**config.mk**
```make
export PLATFORM = ihp-sg13g2
export DESIGN_NAME = cam_pixel_writer
export DESIGN_NICKNAME = d
export VERILOG_FILES = /design/src/rtl/cam_pixel_writer.sv
export SDC_FILE = /design/constraint.sdc
export NUM_CORES = 1
export LEC_CHECK = 0
export ABC_AREA = 1
export BUFFER_PORTS_ARGS = -buffer_cell sg13g2_buf_2
export CORE_MARGIN = 25
export CORE_UTILIZATION = 50
export DETAILED_ROUTE_END_ITERATION = 10
export PLACE_DENSITY_LB_ADDON = 0.25
export SKIP_CTS_REPAIR_TIMING = 1
export SLEW_MARGIN = 10
export SYNTH_ARGS = -nofsm -noshare
export SYNTH_HDL_FRONTEND = slang
export SYNTH_SLANG_ARGS = --single-unit
```
**constraint.sdc**
```tcl
create_clock -name CLK -period 3.2 [get_ports CLK]
set_input_delay 0.16 -clock CLK [delete_from_list [all_inputs] [get_ports CLK]]
set_output_delay 0.16 -clock CLK [all_outputs]
set_load 0.02 [all_outputs]
```
**src/rtl/cam_pixel_writer.sv**
```systemverilog
// OV7670 capture back end: packs RGB565 byte pairs into RGB444 pixels and writes them to the frame buffer.
// Optional build macro CAPTURE_DOWNSCALE_EN selects 2x2 decimated storage instead of full resolution.
module cam_pixel_writer #(
    parameter int H_ACTIVE = 640,
    parameter int V_ACTIVE = 480,
    parameter int ADDR_W   = 19
) (
    input  logic              CLK,
    input  logic              RST,
    input  logic              START,
    input  logic              VSYNC,
    input  logic              HREF,
    input  logic              PCLK,
    input  logic [7:0]        D,
    input  logic [9:0]        PIXEL_COLUMN,
    output logic              WE,
    output logic [ADDR_W-1:0] WADDR,
    output logic [11:0]       WDATA,
    output logic [8:0]        ROW,
    output logic              FRAME_DONE,
    output logic              BUSY
);

    typedef enum logic [1:0] {IDLE, SYNC, CAPTURE} state_t;
    typedef enum logic {BYTE1, BYTE2} phase_t;

    localparam logic [31:0] H_LIM   = 32'(H_ACTIVE);
    localparam logic [31:0] V_LIM   = 32'(V_ACTIVE);
    localparam logic [8:0]  ROW_MAX = 9'd511;

    state_t            state;
    phase_t            phase;
    logic              vsync_d;
    logic              href_d;
    logic              pclk_d;
    logic [7:0]        b1;
    logic              line_has_pix;
    logic [ADDR_W-1:0] line_base;

    logic              byte_edge;
    logic              line_end;
    logic              vs_rise;
    logic              vs_fall;
    logic              href_idle;
    logic              in_bounds;
    logic              write_ok;
    logic              advance_base;
    logic [ADDR_W-1:0] col_ext;
    logic [ADDR_W-1:0] write_addr;
    logic [ADDR_W-1:0] line_step;

    assign byte_edge = !pclk_d && PCLK && HREF && href_d;
    assign line_end  = href_d && !HREF;
    assign vs_rise   = !vsync_d && VSYNC;
    assign vs_fall   = vsync_d && !VSYNC;
    assign href_idle = !HREF && !href_d;

    // Bounds are always judged on full-resolution indices, even when decimating.
    assign col_ext   = ADDR_W'(PIXEL_COLUMN);
    assign in_bounds = (32'(PIXEL_COLUMN) < H_LIM) && (32'(ROW) < V_LIM);

`ifdef CAPTURE_DOWNSCALE_EN
    assign write_ok     = in_bounds && !PIXEL_COLUMN[0] && !ROW[0];
    assign write_addr   = line_base + (col_ext >> 1);
    assign line_step    = ADDR_W'(H_ACTIVE / 2);
    assign advance_base = !ROW[0];
`else
    assign write_ok     = in_bounds;
    assign write_addr   = line_base + col_ext;
    assign line_step    = ADDR_W'(H_ACTIVE);
    assign advance_base = 1'b1;
`endif

    always_ff @(posedge CLK) begin
        if (RST) begin
            state        <= IDLE;
            phase        <= BYTE1;
            vsync_d      <= 1'b0;
            href_d       <= 1'b0;
            pclk_d       <= 1'b0;
            b1           <= 8'h00;
            line_has_pix <= 1'b0;
            line_base    <= '0;
            WE           <= 1'b0;
            WADDR        <= '0;
            WDATA        <= 12'h000;
            ROW          <= 9'd0;
            FRAME_DONE   <= 1'b0;
            BUSY         <= 1'b0;
        end else begin
            vsync_d    <= VSYNC;
            href_d     <= HREF;
            pclk_d     <= PCLK;
            WE         <= 1'b0;
            FRAME_DONE <= 1'b0;

            case (state)
                IDLE: begin
                    if (START) state <= SYNC;
                end

                // A frame already under way is skipped; capture only begins on a clean VSYNC fall.
                SYNC: begin
                    if (vs_fall) begin
                        ROW          <= 9'd0;
                        line_base    <= '0;
                        phase        <= BYTE1;
                        line_has_pix <= 1'b0;
                        BUSY         <= 1'b1;
                        state        <= CAPTURE;
                    end
                end

                CAPTURE: begin
                    if (href_idle) begin
                        phase <= BYTE1;
                    end else if (byte_edge) begin
                        if (phase == BYTE1) begin
                            b1    <= D;
                            phase <= BYTE2;
                        end else begin
                            phase        <= BYTE1;
                            line_has_pix <= 1'b1;
                            WDATA        <= {b1[7:4], b1[2:0], D[7], D[4:1]};
                            WE           <= write_ok;
                            if (write_ok) WADDR <= write_addr;
                        end
                    end

                    // Lines that never completed a pixel are HREF glitches and do not count.
                    if (line_end) begin
                        line_has_pix <= 1'b0;
                        if (line_has_pix && ROW != ROW_MAX) begin
                            ROW <= ROW + 9'd1;
                            if (advance_base) line_base <= line_base + line_step;
                        end
                    end

                    if (vs_rise) begin
                        FRAME_DONE <= 1'b1;
                        BUSY       <= 1'b0;
                        state      <= START ? SYNC : IDLE;
                    end
                end

                default: state <= IDLE;
            endcase
        end
    end

endmodule

```
==> impl_metrics.toml <==
[floorplan]
start_util_pct = 52.48
tap_cells = 0
die_w_um = 164.2
die_h_um = 164.2
io_pins = 67
rows = 29
die_area_sq_um = 26950
core-area_sq_um = 12420

[detailed_routing]
vias = 3076
metal2_length_um = 6542
wl_metal3_um = 5365
drc = 0
routed_via_density = 5.144
routed_wl_um = 12120
ant_nets = 0
initialDrtViolationCount = 187
drt-wirelength-per-cell_um = 20.27
metal4WireLength_um = 183
dr.pass1.iters = 6

[pwr]
p_sw_w = 0.0002809
comb_power_share_pct = 2.8
p_int_w = 0.001573
clkPwrFrac_pct = 34.0
power_w = 0.001855
p_sw_share_pct = 15.15
seqPwrFrac_pct = 63.2
power_leakage_nw = 308.6
ir_worst_vdd_mv = 4.245
p_per_area_nw_per_um2 = 230.1

[hold_path]
hold_class = "in2reg"
min_from = "VSYNC"

[sta]
hold_violations = 0
setup_tns_ns = 0
maxSlewHeadroom_pct = 82.24
drv_fanout = 1
rsz0062_at_grt = "false"
slew_violations = 0
hold_slack_ns = 0.01194
period_minus_slack_ns = 1.718
max_freq_mhz = 582.2
finalSetupViolations = 0
worst_pin_slew_ns = 0.4454
clock-skew-final_ns = 0.003983
post-route-period-util_pct = 53.68

[run_status]
violations = "fanout limit"
status = "finished, violations left"

[synth]
avgSynthCellArea_sq_um = 15.19
yosysSeqAreaShare_pct = 51.87
yosys.cell_types.count = 28
synth-seq-cells = 69
synth_top_area_cell = "dfrbpq_1"
ys.flop_type = "dfrbpq_1"
synth_top_area_share_pct = 51.87
syn-cell-area_sq_um = 6517
synth_area_leaders = "dfrbpq_1 52%, a21oi_1 8.6%, nand2_1 6.5%"
ys_warn_count = 1
syn_inst = 429

[setup_path]
worstSetupPathType = "in2reg"
start_kind = "primary input"
worstPathMaxFanout = 8
crit_arrival_ns = 1.92
r2r-start = "href_d"
crit_start = "HREF"
crit_path_end_kind = "flip-flop"
cp.required_ns = 3.41

[cells_and_area]
final-instance-count-excl-fill = 598
drive_gt1_share_pct = 19.73
diodes = 0
area_delta_synth_final_pct = 23.66
nets = 613
final_cell_mix = "69 x dfrbpq_1, 69 x tiehi, 66 x buf_2, 63 x inv_1, 62 x a21oi_1"

[placement]
port_buffers = 66
gp_congestion = 0.5410
dp_cells = 568
detailed_place_hpwl_um = 9645

[grt]
track_usage_pct = 6.310
antenna_found_initial = 0
overflow = 0
grt_start_max_net_pins = 17
grt_pass1_wl_um = 19290
grt_pass1_vias = 3143

[clock_tree]
cts_tree = "built"
clk_path_buf_depth = 2
cts_htree_levels = 4
clk_pin_slew_ns = 0.03
clock_latency_ns = 0.33
cts.sinks = 69
cts-root-buf = "buf_4"
cts_buffers = 17

[run]
drv_cap = 0
## per-stage QoR
step                      util, %  setup slack (ns)  area [sq um]
after global placement      61.00             1.566          7575
after detailed placement    61.00             1.508          7575
after global routing        64.90             1.370          8060
final                       64.90             1.482          8060
after CTS                   64.64             1.542          8027
after floorplan                 -             2.060          7011
## cell type report
class                           count  area, sq um
Clock buffer                       17        391.9
Clock inverter                     11        59.88
Fill cell                         664         4358
Inverter                           56        323.0
Multi-Input combinational cell    280         2569
Sequential cell                    69         3380
Tie cell                           69        500.8
Timing Repair Buffer               96        834.6
## metal layers
metal   track usage, %  vias to the layer above  part of all wire [%]
Metal1               -                     1703                     -
Metal2           15.92                     1319                    54
Metal3           9.984                       51                    44
Metal4               0                        3                   1.5
Metal5               0                        -                  0.24
## power groups by stage
stage | sequential, W | combinational, W | clock (W)
detailed placement | 0.00118 | 0.0000487 | 0
finish | 0.00117 | 0.0000516 | 0.000631
floorplan | 0.00118 | 0.0000304 | 0
CTS | 0.00117 | 0.0000489 | 0.000647
global placement | 0.00118 | 0.0000474 | 0
global route | 0.00117 | 0.0000591 | 0.000685
## sequential cells by signal (all words and copies together) (netlist names)
signal / cells
WADDR: 19
WDATA: 12
line_base: 12
ROW: 9
b1: 7
state: 2
BUSY: 1
FRAME_DONE: 1
WE: 1
href_d: 1
line_has_pix: 1
pclk_d: 1
phase: 1
vsync_d: 1
## cell families after synthesis
group | after synthesis | share of synthesized area [%]
flops | 69 | 51.87
xor+xnor | 8 | 1.782
buf+inv | 79 | 8.602
simple gates | 154 | 20.21
compound gates | 118 | 17.43
other cells | 1 | 0.1114
## critical path, cell delays in order
cell and delay, ns:
dlygate4sd3_1 0.34, buf_2 0.07, inv_2 0.04, nor4_2 0.18, and2_1 0.16, nand3_1 0.38, inv_8 0.06, buf_1 0.16
buf_1 0.20, o21ai_1 0.10, a21oi_1 0.07
## worst paths after layout
path	endpoint	slack (ns)	cells past startpoint
worst max-delay path	WADDR[10]	1.48	11
worst min register to register	WDATA[1]	0.29	2
worst min-delay path	FRAME_DONE	0.01	3
worst max register to register	WADDR[10]	1.54	9
## Yosys cell counts, types with 3 or more instances
master	instances
a21oi_1	62
a21oi_2	11
buf_1	12
buf_2	5
buf_4	4
dfrbpq_1	69
inv_1	52
inv_2	3
nand2_1	58
nand2_2	15
nand2b_1	13
nand3_1	25
nand3b_1	4
nor2_1	23
nor2_2	3
nor2b_1	3
nor3_1	4
o21ai_1	44
xnor2_1	7
Power figures use the tool's default switching activity.
